### config.mk
export PLATFORM = asap7
export DESIGN_NAME = cordic_rot_iter
export DESIGN_NICKNAME = d
export VERILOG_FILES = /design/src/rtl/cordic_rot_iter.sv
export SDC_FILE = /design/constraint.sdc
export NUM_CORES = 1
export LEC_CHECK = 0
export BUFFER_PORTS_ARGS = -buffer_cell BUFx2_ASAP7_75t_R
export CAP_MARGIN = 20
export CORE_UTILIZATION = 36
export CORNER = BC
export CTS_CLUSTER_DIAMETER = 30
export DETAILED_ROUTE_END_ITERATION = 10
export HOLD_SLACK_MARGIN = 15.0
export PLACE_DENSITY_LB_ADDON = 0.15
export SETUP_SLACK_MARGIN = 20.0
export SLEW_MARGIN = 0
export SYNTH_ARGS = -nofsm -noshare
export SYNTH_HDL_FRONTEND = slang
export SYNTH_SLANG_ARGS = --single-unit
export TNS_END_PERCENT = 50
### constraint.sdc
# times in ps, capacitances in fF
create_clock -name clk -period 1200 [get_ports clk]
set_input_delay 60 -clock clk [delete_from_list [all_inputs] [get_ports clk]]
set_output_delay 60 -clock clk [all_outputs]
set_load 3 [all_outputs]
### src/rtl/cordic_rot_iter.sv
`timescale 1ns/1ps
// cordic_rot_iter: iterative CORDIC rotation-mode engine.
// Rotates (x, y) by a 16-bit binary angle (32768 = pi), one micro-rotation
// per clock, with one transaction in flight at a time.
//
// Optional build macro CORDIC_GAIN_COMP_EN adds a GAIN state that scales the
// result by K = 0.60725 (Q1.15), giving roughly unity gain.
//
// Ports:
//   clk        clock, posedge
//   clr        asynchronous active-high reset
//   in_valid   input transaction present
//   in_ready   engine idle and able to accept
//   x_in/y_in  signed W-bit input vector
//   ang_in     signed 16-bit binary angle
//   out_valid  result held on x_out/y_out
//   out_ready  consumer accepts result
//   x_out/y_out signed W+2-bit rotated vector
module cordic_rot_iter #(
  parameter int unsigned W    = 16,
  parameter int unsigned ITER = 14
) (
  input  logic                clk,
  input  logic                clr,
  input  logic                in_valid,
  output logic                in_ready,
  input  logic signed [W-1:0] x_in,
  input  logic signed [W-1:0] y_in,
  input  logic signed [15:0]  ang_in,
  output logic                out_valid,
  input  logic                out_ready,
  output logic signed [W+1:0] x_out,
  output logic signed [W+1:0] y_out
);

  localparam int unsigned XW = W + 2;
  localparam int unsigned ZW = 16;
  localparam int unsigned IW = 4;

`ifdef CORDIC_GAIN_COMP_EN
  localparam int unsigned PW = XW + 16;
  localparam logic signed [15:0] GAIN_K = 16'sd19898;

  typedef enum logic [2:0] {
    S_IDLE,
    S_PRE,
    S_ITER,
    S_GAIN,
    S_DONE
  } state_t;
`else
  typedef enum logic [2:0] {
    S_IDLE,
    S_PRE,
    S_ITER,
    S_DONE
  } state_t;
`endif

  state_t state, state_nxt;

  logic signed [XW-1:0] x, y, x_nxt, y_nxt, xs, ys;
  logic signed [ZW-1:0] z, z_nxt, atan;
  logic [IW-1:0]        i, i_nxt;
  logic                 load_out;

`ifdef CORDIC_GAIN_COMP_EN
  logic signed [PW-1:0] px, py;
`endif

  // arctan(2^-k) in binary-angle units
  function automatic logic signed [ZW-1:0] atan_lut(input logic [IW-1:0] k);
    case (k)
      4'd0:    atan_lut = 16'sd8192;
      4'd1:    atan_lut = 16'sd4836;
      4'd2:    atan_lut = 16'sd2555;
      4'd3:    atan_lut = 16'sd1297;
      4'd4:    atan_lut = 16'sd651;
      4'd5:    atan_lut = 16'sd326;
      4'd6:    atan_lut = 16'sd163;
      4'd7:    atan_lut = 16'sd81;
      4'd8:    atan_lut = 16'sd41;
      4'd9:    atan_lut = 16'sd20;
      4'd10:   atan_lut = 16'sd10;
      4'd11:   atan_lut = 16'sd5;
      4'd12:   atan_lut = 16'sd3;
      4'd13:   atan_lut = 16'sd1;
      default: atan_lut = 16'sd0;
    endcase
  endfunction

  // State register
  always_ff @(posedge clk or posedge clr) begin
    if (clr) state <= S_IDLE;
    else     state <= state_nxt;
  end

  // Next-state and datapath-next logic
  always_comb begin
    state_nxt = state;
    x_nxt     = x;
    y_nxt     = y;
    z_nxt     = z;
    i_nxt     = i;
    load_out  = 1'b0;
    xs        = x >>> i;
    ys        = y >>> i;
    atan      = atan_lut(i);
`ifdef CORDIC_GAIN_COMP_EN
    px        = PW'(x) * PW'(GAIN_K);
    py        = PW'(y) * PW'(GAIN_K);
`endif

    case (state)
      S_IDLE: begin
        if (in_valid) begin
          x_nxt     = XW'(x_in);
          y_nxt     = XW'(y_in);
          z_nxt     = ang_in;
          state_nxt = S_PRE;
        end
      end

      // Fold angles outside [-pi/2, pi/2) by rotating pi up front
      S_PRE: begin
        if (z[15] != z[14]) begin
          x_nxt = -x;
          y_nxt = -y;
          z_nxt = {~z[15], z[14:0]};
        end
        i_nxt     = '0;
        state_nxt = S_ITER;
      end

      S_ITER: begin
        if (!z[15]) begin
          x_nxt = x - ys;
          y_nxt = y + xs;
          z_nxt = z - atan;
        end else begin
          x_nxt = x + ys;
          y_nxt = y - xs;
          z_nxt = z + atan;
        end
        i_nxt = i + IW'(1);
        if (i == IW'(ITER - 1)) begin
`ifdef CORDIC_GAIN_COMP_EN
          state_nxt = S_GAIN;
`else
          state_nxt = S_DONE;
          load_out  = 1'b1;
`endif
        end
      end

`ifdef CORDIC_GAIN_COMP_EN
      // Scale by K in Q1.15; arithmetic shift floors toward -inf
      S_GAIN: begin
        x_nxt     = XW'(px >>> 15);
        y_nxt     = XW'(py >>> 15);
        state_nxt = S_DONE;
        load_out  = 1'b1;
      end
`endif

      S_DONE: begin
        if (out_ready) state_nxt = S_IDLE;
      end

      default: state_nxt = S_IDLE;
    endcase
  end

  // Datapath and registered outputs
  always_ff @(posedge clk or posedge clr) begin
    if (clr) begin
      x         <= '0;
      y         <= '0;
      z         <= '0;
      i         <= '0;
      x_out     <= '0;
      y_out     <= '0;
      out_valid <= 1'b0;
      in_ready  <= 1'b1;
    end else begin
      x         <= x_nxt;
      y         <= y_nxt;
      z         <= z_nxt;
      i         <= i_nxt;
      if (load_out) begin
        x_out <= x_nxt;
        y_out <= y_nxt;
      end
      out_valid <= (state_nxt == S_DONE);
      in_ready  <= (state_nxt == S_IDLE);
    end
  end

endmodule
## Yosys cells after proc, flatten, opt, wreduce, memory -nomap -nowiden

Memory sizes are Yosys's and may differ from the RTL's.
Index checks and enable logic that the tools add are counted.

- Memories: 1
- Output and inout bits: 38
- Logic and storage cells: 58
- Register bits after elaboration: 97
- Memory bits (read-only): 224

- Reductions and logical operators: 7
- Bitwise operators: 2
- Multiplexer cells: 19
- Shift-type cells: 2
- Equality and inequality tests: 8
- Add/subtract/negate cells: 9

Memory list:

| name | words | bits a word | read ports | clocked after memory_dff | wr ports | line | RTL |
|---|---|---|---|---|---|---|---|
| (no name shown) | 16 | 14 | 1 | 0 | 0 | 73 | `case (k)` |

Operator list:

| cell | number |
|---|---|
| 2-to-1 mux 18 bit | 6 |
| case mux 18 bit (3 select lines) | 2 |
| 2-to-1 mux 16 bit | 3 |
| case mux 16 bit (3 select lines) | 1 |
| adder 18 bit | 2 |
| negation 18 bit | 2 |
| >>> shifter 18 x 4 -> 18 bit | 2 |
| subtractor 18 bit | 2 |
| adder 16 bit | 1 |
| subtractor 16 bit | 1 |
| case mux 3 bit (4 select lines) | 1 |
| == test 3 x 2 -> 1 bit (second input constant) | 3 |
| 2-to-1 mux 3 bit | 3 |
| case mux 4 bit (2 select lines) | 1 |
| zero test 3 bit | 2 |
| AND reduction 3 bit | 2 |
| adder 4 x 1 -> 4 bit (second input constant) | 1 |
| == test 4 bit (second input constant) | 1 |
| inequality test 2 bit (second input constant) | 2 |
| nonzero test 2 bit | 2 |
| == test 3 x 1 -> 1 bit (second input constant) | 1 |
| nonzero test 3 bit | 1 |
| 2-to-1 mux 1 bit | 2 |
| inverter 1 bit | 2 |
| inequality test 1 bit | 1 |

## Longest topological paths before layout

Gate-level depths: netlist of run 1.

- Word-level depth: 4
- Mapped depth: 22
- Depth with buffers taken out: 18

## Worst setup path before layout of run 1

Ideal clock, no wire load.

- Kind: register to register
- From: reg i[0]
- To: reg z[15]
- Path slack: 661.9 ps
- Cell stages (with the launch flop): 23
- Clock period less this slack: 538.1 ps
- Library setup time: 5.9 ps
- Required time: 1194.1 ps
- Data arrival time: 532.1 ps
- Path through: DFFASRHQNx1 > BUFx6f > BUFx2 > BUFx3 > BUFx3 > BUFx2 > AO21x1 > AO221x1 > AND2x2 > FAx1 > INVx1 > FAx1 > MAJx2 > AO21x1 > OA211x2 > AO211x2 > AO222x2 > OA211x2 > MAJx2 > OA21x2 > OA211x2 > AO221x1 > AO222x2

- Cells in the longest elaborated chain, start to end: 4
- Elaborated cells between the ends (all ways): 5
- Those cells by class: add/sub (2); mux (2); memory (1)

RTL lines:

| element | line | RTL |
|---|---|---|
| from (decl) | 64 | `logic [IW-1:0] i, i_nxt;` |
| from (signal assigned) | 189 | `i <= i_nxt;` |
| memory read (16 x 14 bit) * | n/a |  |
| subtractor 16 bit / adder 16 bit (equally long branches) | 139, 143 |  |
| 2-to-1 mux 16 bit * | 136 | `if (!z[15]) begin` |
| case mux 16 bit (3 select lines) * | 114 | `case (state)` |
| to (signal assigned) | 188 | `z <= z_nxt;` |
| to (decl) | 63 | `logic signed [ZW-1:0] z, z_nxt, atan;` |

Mark *: on every way between the ends. The rest lies on a longest branch, timed or not.
A chain may end at the register's enable or synchronous reset.

## Final worst setup path of run 1

- From: reg i[0]
- To: reg x_out[13]

- Cells in the longest elaborated chain, start to end: 4
- Elaborated cells between the ends (all ways): 8
- Those cells by class: add/sub (2); eq/ne (1); shift (1); mux (4)

RTL lines:

| element | line | RTL |
|---|---|---|
| >>> shifter 18 x 4 -> 18 bit * | 107 | `ys = y >>> i;` |
| subtractor 18 bit / adder 18 bit (equally long branches) | 137, 141 |  |
| 2-to-1 mux 18 bit * | 136 |  |
| case mux 18 bit (3 select lines) * | 114 |  |
| via x_nxt[13] | 62 | `logic signed [XW-1:0] x, y, x_nxt, y_nxt, xs, ys;` |
| to (signal assigned) | 191 | `x_out <= x_nxt;` |
| to (decl) | 32 | `output logic signed [W+1:0] x_out,` |

Mark *: on every way through the listed nets, which the timed path passes. The rest lies on a longest branch.

==> results of run 1 <==
-- flip-flops by register name (all words and copies together), names as in the netlist --
register	count
x_out	18
y_out	18
z	16
x	18
in_ready	1
state	2
out_valid	1
i	4
y	18
-- synth_stat cells (41+ instances only) --
master / number / share of area, %
OA211x2: 73 / 4.4
AO21x1: 141 / 6.4
OA21x2: 102 / 5.4
BUFx2: 108 / 4.1
XNOR2x2: 95 / 7.9
OAI21x1: 41 / 2.5
NOR2x1: 43 / 2.0
INVx1: 127 / 2.9
DFFASRHQNx1: 96 / 19
NAND2x1: 140 / 6.4
AND3x1: 46 / 2.1
OR3x1: 54 / 2.5
AND2x2: 64 / 2.9
-- cell families after synthesis --
group	Yosys count	synth area share (%)
adder cells (fa/ha/maj)	24	1.87
buffers and inverters	256	8.17
AND/OR/NAND/NOR	459	22.4
XOR/XNOR	115	9.66
other	1	0.0228
AO/OA/AOI/OAI	598	38.9
flip-flops	96	19.0
-- worst max-delay path by stage --
stage	to	cells past startpoint	start
detailed placement	x_out[13]$_DFFE_PP0P_	17	i[0]$_DFFE_PP0P_
finish	x_out[13]$_DFFE_PP0P_	18	i[0]$_DFFE_PP0P_
global route	x_out[13]$_DFFE_PP0P_	18	i[0]$_DFFE_PP0P_
CTS	x_out[13]$_DFFE_PP0P_	17	i[0]$_DFFE_PP0P_
floorplan	z[15]$_DFFE_PP0P_	22	i[0]$_DFFE_PP0P_
global placement	x_out[13]$_DFFE_PP0P_	17	i[0]$_DFFE_PP0P_
-- metrics by stage --
stage | hold slack, ps | worst slack [ps] | cell area [um2]
after floorplan | 46.9 | 662 | 196
after global placement | 48.1 | 625 | 199
after detailed placement | 47.9 | 622 | 199
after CTS | 22.7 | 618 | 201
after global routing | 22.5 | 591 | 201
final | 25.5 | 603 | 201
-- layer usage --
metal | routed length (um) | up-vias | GRT usage (%)
M7 | 0 | - | 0
M6 | 0 | 0 | 0
M5 | 72 | 0 | 1.36
M4 | 390 | 79 | 2.32
M3 | 2780 | 835 | 22.0
M2 | 2200 | 9042 | 24.3
M1 | - | 5705 | -
-- cell type report --
type / instances / area (um2)
fill: 2722 / 327
multi-input combinational: 1196 / 140
sequential: 96 / 36.4
timing repair buffer: 101 / 7.71
inverter: 128 / 5.64
tap: 170 / 4.96
tie: 96 / 4.20
clock buffer: 11 / 1.82
clock inverter: 5 / 0.481
-- worst max-delay path: stages (launching register included) --
cell and delay [ps]:
DFFASRHQNx1 43, BUFx3 57, NOR2x1 45, OA211x2 41
AO21x1 20, OA21x2 19, OR4x1 66, NAND3x1 37
AND2x2 23, FAx1 22, INVx1 14, AO31x2 19
AO32x1 23, AO211x2 25, AO211x2 24, OAI21x1 15
XNOR2x2 24, AO221x1 21, OA21x2 17
==> metrics.md, run 1 <==
| Metric | Value |
|---|---|
| Pin count of the biggest net entering global routing | 116 |
| CP arrival | ~630 ps |
| DP Wirelength | 4000 um |
| Post-layout utilization of the core | a little under two fifths |
| Launch instance of the worst min-delay path | ang_in[10] |
| Detailed-route vias per instance | 8.69 |
| Hold violation count in the final report | 0 |
| Clock Skew | 3.70 ps |
| CP required | between 1000 and 1500 ps |
| Number of cell rows | 85 |
| Clock Sinks | 96 |
| Number of hold buffers added after cts | 0 |
| Die extent in y | 25.1 um |
| #FFs+latches synth | between 90 and 100 |
| Top FF cell, synth | DFFASRHQNx1 |
| Final period utilization | 49.8% |
| Count of cells resized by post-cts repair | 0 |
| Worst-case hold path end point | z[10]$_DFFE_PP0P_ |
| TNS Setup | 0 ps |
| Post-Syn Instances | 1549 |
| Port bufs | 89 |
| Maximum level of the CTS H-tree | 3 |
| Last weighted congestion value of the routability-driven placer | 0.605 |
| Clock root buffer | BUFx8 |
| Worst-case headroom to the max-slew limit | 29.3% |
| Wire length of the first global-routing pass | 7980 um |
| Initial core utilization | between 30% and 40% |
| Remaining global-route overflow | 0 |
| Achievable frequency | 1670 MHz |
| Startpoint of the lowest-slack register-to-register path | i[0]$_DFFE_PP0P_ |
| Count of pins on the block boundary | 90 |
| Die area | 629 um2 |
| Number of detailed-route iterations in the first pass | 4 |
| Maximum buffer depth of the clock tree | 2 |
| Violation count after the first detailed-routing iteration | 417 |
| Status | complete, no violations |
| Number of cells traversed by the worst hold path | 2 |
| Mapped Area | around 190 um2 |
| Setup repair bufs after CTS | 0 |
| Synth-to-layout area growth | 4.76% |
| Final cell count without fillers | 1803 |
| Slew at the pin with the worst max-slew slack | 226 ps |
| Proportion of layout cells with a drive suffix above 1 | between 30% and 40% |
| Setup crit end kind | register |
| Max Transition Viols Final | 0 |
| Vias after detailed routing | between 15000 and 20000 |
| Global routing usage summed across all routing layers | 10.4% |
| Final count of negative-setup-slack endpoints | 0 |
| NumNets Final | ~1700 |
| Avg Cell Area, Syn | 0.124 um2 |
| Max FO, Critical Path | 67 |
| Worst-skew pair later-pin latency | just under 50 ps |
| Width of the die | 25.1 um |
| FF-to-FF path depth | 18 |
| Crit start category | register |
| Reg-to-reg critical path endpoint | x_out[13]$_DFFE_PP0P_ |
| Remaining antenna violation count after routing | 0 |
| TritonCTS clock tree | built |
| Max-cap viol count | 0 |
| Total CTS buffers | 9 |
| Hold WC Path Type | primary input to register |
| Type of the worst setup path | register to register |
| Minimum setup slack among reg-to-reg paths | approximately 600 ps |
| Most frequent cells in the layout | AO21x1, NAND2x1, INVx1, OA21x2 |
| Post-DR wirelength/cell | 3.02 um |
| Number of remaining DRC errors | 0 |
| Proportion of synthesized chip area in sequential cells | 19.0% |
| Clock-pin slew on the worst setup and hold paths | 18 ps |
| Most common cell after layout, fill and taps aside | AO21x1 |
| Number of unique standard cell types used by synthesis | 49 |
| Async S/R FF share, synth | 100% |
| Number of antenna diodes | 0 |
| Post-Route WL | 5450 um |
| Clock period minus worst slack | 597 ps |
| Number of global-route vias before repair | ~14000 |
| Total number of yosys warnings | 1 |
| Post-Place Cells | 1787 |
| Setup repair after global routing missed its margin | false |
| Placeable core region | 528 um2 |
Power of run 1 is not shown: default switching activity piles up to over one toggle a cycle in this logic, so the estimate is an artifact.
==> run 2: changes to the inputs <==
==> constraint.sdc (replaced) <==
# times in ps, capacitances in fF
create_clock -name clk -period 580 [get_ports clk]
set_input_delay 29 -clock clk [delete_from_list [all_inputs] [get_ports clk]]
set_output_delay 29 -clock clk [all_outputs]
set_load 3 [all_outputs]
==> run 2 against run 1 <==
  * Register-to-register slack got worse by 600 ps
  * Cell count rose by 4.2%
  * Maximum frequency rose by 4.1%
  * Worst setup slack got worse by 600 ps
  * Critical path depth fell by 3
  * Clock skew rose by 0.20 ps
  * First-iteration DRC count fell by 1.4%
  * Routed wire length rose by 2.4%
==> metrics.md, run 2 (synthesis results as in run 1) <==
| Metric | Value |
|---|---|
| Status | complete, no violations |
| Remaining antenna violation count after routing | 0 |
| Final count of negative-setup-slack endpoints | 0 |
| Global routing usage summed across all routing layers | 10.6% |
| DP Wirelength | between 4000 and 5000 um |
| Post-Route WL | 5580 um |
| Vias after detailed routing | between 15000 and 20000 |
| Count of pins on the block boundary | 90 |
| TritonCTS clock tree | built |
| Number of detailed-route iterations in the first pass | 4 |
| Max FO, Critical Path | 73 |
| Clock-pin slew on the worst setup and hold paths | 17 ps |
| Worst-case headroom to the max-slew limit | 20.5% |
| Violation count after the first detailed-routing iteration | 411 |
| Post-DR wirelength/cell | 2.97 um |
| Port bufs | 89 |
| Post-layout utilization of the core | about 39% |
| Max Transition Viols Final | 0 |
| Crit start category | register |
| Worst-skew pair later-pin latency | 48 ps |
| Remaining global-route overflow | 0 |
| Number of filler cells placed in the layout | ~2700 |
| Maximum buffer depth of the clock tree | 2 |
| Wire length of the first global-routing pass | 8170 um |
| NumNets Final | about 1800 |
| Number of antenna diodes | 0 |
| Largest incremental delay on the critical path | 48 ps |
| Hold violation count in the final report | 0 |
| Max-cap viol count | 0 |
| Achievable frequency | 1740 MHz |
| Setup repair after global routing missed its margin | true |
| Initial core utilization | about 36% |
| Clock root buffer | BUFx8 |
| Number of remaining DRC errors | 0 |
| Slew at the pin with the worst max-slew slack | 254 ps |
| Hold WC Path Type | primary input to register |
| CP arrival | 608 ps |
| Setup repair bufs after CTS | 0 |
| Clock period minus worst slack | 574 ps |
| Area of the multi-input gates | about 140 um2 |
| Dpl ws | 56.7 ps |
| Die area | 629 um2 |
| Number of cell rows | 85 |
| Placeable core region | ~530 um2 |
| Final period utilization | a little over nine tenths |
| Area taken by flip-flops and latches | 36.4 um2 |
| Setup crit end kind | register |
| Total CTS buffers | 9 |
| Clock Skew | just under 4 ps |
| Width of the die | around 25 um |
| Number of global-route vias before repair | 14000 |
| Most frequent cells in the layout | AO21x1, BUFx2, NAND2x1, INVx1, OA21x2 |
| CP required | 614 ps |
| Pin count of the biggest net entering global routing | 74 |
| Detailed-route vias per instance | 8.57 |
| Worst-path cell chain | BUFx6f, NAND2x1, OA211x2, AO21x1, AO21x1, AO221x1, OR3x1, OA31x2, XNOR2x2, XNOR2x2, AND5x1, AO211x2, AO21x1, XNOR2x2, AO221x1 |
| Maximum level of the CTS H-tree | 3 |
| Synth-to-layout area growth | 7.89% |
| TNS Setup | 0 ps |
| Final worst-path setup slack | 6.19 ps |
| Proportion of layout cells with a drive suffix above 1 | 40.0% |
| Die extent in y | 25.1 um |
| Clock Sinks | 96 |
| Last weighted congestion value of the routability-driven placer | 0.600 |
| Slowest CP cell | OR3x1 |
| Type of the worst setup path | register to register |
run 2: cell count changes in the layout (fill, tap and decap cells not counted), sizes merged:
cell | previous run | this run
BUF | 112 | 186
INV | 133 | 134
run 2: what timing repair did:
| action | in CTS | in global routing |
|---|---|---|
| endpoints found under the setup margin | 0 | 7 |
| gates resized for setup | 0 | 1 |
| hold endpoints to repair | 69 | 1 |
| hold buffers | 51 | 1 |
run 2: worst max-delay path, delay by kind of cell (launching register included):
kind	cells	cell delay [ps]
flip-flops	1	47
XOR/XNOR	3	84
AND/OR/NAND/NOR	3	120
AO/OA/AOI/OAI	8	211
buffers and inverters	1	22
run 2: per-layer routing:
| metal | track usage [%] | wire length, um | up-vias |
|---|---|---|---|
| M1 | - | - | 5855 |
| M2 | 24.6 | 2220 | 9220 |
| M3 | 22.2 | 2780 | 919 |
| M4 | 2.53 | 454 | 96 |
| M5 | 1.90 | 115 | 0 |
| M6 | 0 | 0 | 0 |
| M7 | 0 | 0 | - |
run 2: per-stage QoR:
step	hold WS (ps)	cell area, um2	instances
after floorplan	35.3	196	1644
after global routing	15.3	207	1878
final	18.6	207	1878
after detailed placement	47.1	201	1810
after CTS	15.1	207	1877
after global placement	47.1	201	1810
run 2: layout make-up:
cell class                      instances  share of cell area, %
Inverter                              128                   2.73
Multi-Input combinational cell       1196                   67.5
Clock inverter                          6                  0.282
Tie cell                               96                   2.03
Timing Repair Buffer                  176                   6.56
Sequential cell                        96                   17.6
Clock buffer                           10                  0.874
Tap cell                              170                   2.40
run 2: worst paths after layout:
kind | start | end | slack [ps] | cells after the start
worst max-delay path | i[1]$_DFFE_PP0P_ | y[15]$_DFF_PP0_ | 6 | 15
worst min-delay path | ang_in[2] | z[2]$_DFFE_PP0P_ | 19 | 4
worst max register to register | i[1]$_DFFE_PP0P_ | y[15]$_DFF_PP0_ | 6 | 15
worst min register to register | x_out[8]$_DFFE_PP0P_ | x_out[8]$_DFFE_PP0P_ | 48 | 2
max in group asynchronous | clr | in_ready$_DFF_PP1_ | 428 | 5
min in group asynchronous | clr | y_out[0]$_DFFE_PP0P_ | 26 | 4
Power of run 2 is left out for the same reason.
==> run 3: changes to the inputs <==
--- a/config.mk
+++ b/config.mk
@@ -13,6 +13,7 @@
 export DETAILED_ROUTE_END_ITERATION = 10
 export HOLD_SLACK_MARGIN = 15.0
 export PLACE_DENSITY_LB_ADDON = 0.15
+export RECOVER_POWER = 25
 export SETUP_SLACK_MARGIN = 20.0
 export SLEW_MARGIN = 0
 export SYNTH_ARGS = -nofsm -noshare
==> run 3 against run 2 <==
  * Count of clock-buffer cells in the layout did not move
  * Clock skew barely moved
  * Critical path depth did not move
  * Die area did not move
  * Highest routed layer unchanged
==> metrics.md, run 3 (synthesis results as in run 1) <==
| Metric | Value |
|---|---|
| Status | complete, no violations |
| Hold WC Path Type | primary input to register |
| Number of detailed-route iterations in the first pass | 4 |
| Max-cap viol count | 0 |
| Worst-path cell chain | BUFx6f, NAND2x1, OA211x2, AO21x1, AO21x1, AO221x1, OR3x1, OA31x2, XNOR2x2, XNOR2x2, AND5x1, AO211x2, AO21x1, XNOR2x2, AO221x1 |
| Clock Skew | 3.90 ps |
| Pin count of the biggest net entering global routing | 74 |
| Post-Route WL | 5580 um |
| Most frequent cells in the layout | BUFx2, AO21x1, NAND2x1, INVx1, OA21x2 |
| Number of filler cells placed in the layout | 2751 |
| Violation count after the first detailed-routing iteration | 411 |
| Dpl ws | between 50 and 60 ps |
| Number of global-route vias before repair | 14000 |
| DP Wirelength | 4200 um |
| Maximum level of the CTS H-tree | 3 |
| Slowest CP cell | OR3x1 |
| Placeable core region | 528 um2 |
| Worst Hold Margin | about 19 ps |
| Number of antenna diodes | 0 |
| Initial core utilization | 36.3% |
| Final worst-path setup slack | 6.21 ps |
| Setup crit end kind | register |
| TritonCTS clock tree | built |
| Last weighted congestion value of the routability-driven placer | 0.600 |
| Proportion of layout cells with a drive suffix above 1 | 40.0% |
| Worst-case headroom to the max-slew limit | 20.5% |
| Detailed-route vias per instance | 8.57 |
| Setup repair after global routing missed its margin | true |
| Final count of negative-setup-slack endpoints | 0 |
| TNS Setup | 0 ps |
| Die extent in y | 25.1 um |
| Maximum buffer depth of the clock tree | 2 |
| Port bufs | 89 |
| Clock Sinks | 96 |
| Setup repair bufs after CTS | 0 |
| Width of the die | 25.1 um |
| Total CTS buffers | 9 |
| Category of cells accounting for the largest share of critical-path delay | compound AO/OA/AOI/OAI gates |
| Max Transition Viols Final | 0 |
| CP required | 614 ps |
| Clock period minus worst slack | 574 ps |
| Post-DR wirelength/cell | 2.97 um |
| Clock-pin slew on the worst setup and hold paths | 17 ps |
| Clock root buffer | BUFx8 |
| CP arrival | 608 ps |
| Largest incremental delay on the critical path | 48 ps |
| NumNets Final | 1761 |
| Global routing usage summed across all routing layers | 10.6% |
| Number of cell rows | 85 |
| Count of pins on the block boundary | 90 |
| Vias after detailed routing | roughly 16000 |
| Worst-skew pair later-pin latency | ~48 ps |
| Synth-to-layout area growth | 7.87% |
| Final period utilization | between 90% and 100% |
| Achievable frequency | ~1700 MHz |
| Number of remaining DRC errors | 0 |
| Bufs and invs on worst path | 1 |
| Die area | 629 um2 |
| Hold violation count in the final report | 0 |
| Most common cell after layout, fill and taps aside | BUFx2 |
| Slew at the pin with the worst max-slew slack | roughly 250 ps |
| Max FO, Critical Path | 73 |
| Type of the worst setup path | register to register |
| Remaining global-route overflow | 0 |
| Remaining antenna violation count after routing | 0 |
| Crit start category | register |
| Wire length of the first global-routing pass | 8170 um |
## run 3: worst min-delay path, delay by kind of cell
family	cells	cell delay [ps]
buffers and inverters	2	22
AO/OA/AOI/OAI	2	27
## run 3: worst paths after layout
path                                      start                    to  slack, ps  cells after the start
setup / recovery               i[1]$_DFFE_PP0P_       y[15]$_DFF_PP0_          6                     15
hold / removal                        ang_in[2]      z[2]$_DFFE_PP0P_         19                      4
setup reg to reg               i[1]$_DFFE_PP0P_       y[15]$_DFF_PP0_          6                     15
hold reg to reg            x_out[8]$_DFFE_PP0P_  x_out[8]$_DFFE_PP0P_         48                      2
max in group asynchronous                   clr    in_ready$_DFF_PP1_        362                      5
min in group asynchronous                   clr  y_out[0]$_DFFE_PP0P_         55                      4
## run 3: cell type report
cell class / count / area (um2) / share of cell area [%]
multi-input combinational: 1196 / 140 / 67.5
sequential: 96 / 36.4 / 17.6
timing repair buffer: 176 / 13.5 / 6.55
inverter: 128 / 5.63 / 2.72
tap: 170 / 4.96 / 2.40
tie: 96 / 4.20 / 2.03
clock buffer: 10 / 1.81 / 0.874
clock inverter: 6 / 0.583 / 0.282
## run 3: metal layers
layer | GRT usage, % | wire length [um]
M2 | 24.6 | 2220
M3 | 22.2 | 2790
M4 | 2.53 | 454
M5 | 1.90 | 115
M6 | 0 | 0
M7 | 0 | 0
## run 3: what timing repair did
item                                    in CTS  in global routing
endpoints found under the setup margin       0                  7
gates resized for setup                      0                  1
hold buffers                                51                  1
hold endpoints to repair                    69                  1
## run 3: per-stage QoR
| stage | util (%) | cell area [um2] | std cells |
|---|---|---|---|
| after floorplan | - | 196 | 1644 |
| after global placement | 38.0 | 201 | 1810 |
| after detailed placement | 38.0 | 201 | 1810 |
| after CTS | 39.2 | 207 | 1877 |
| after global routing | 39.2 | 207 | 1878 |
| final | 39.2 | 207 | 1878 |
Power of run 3 is left out for the same reason.
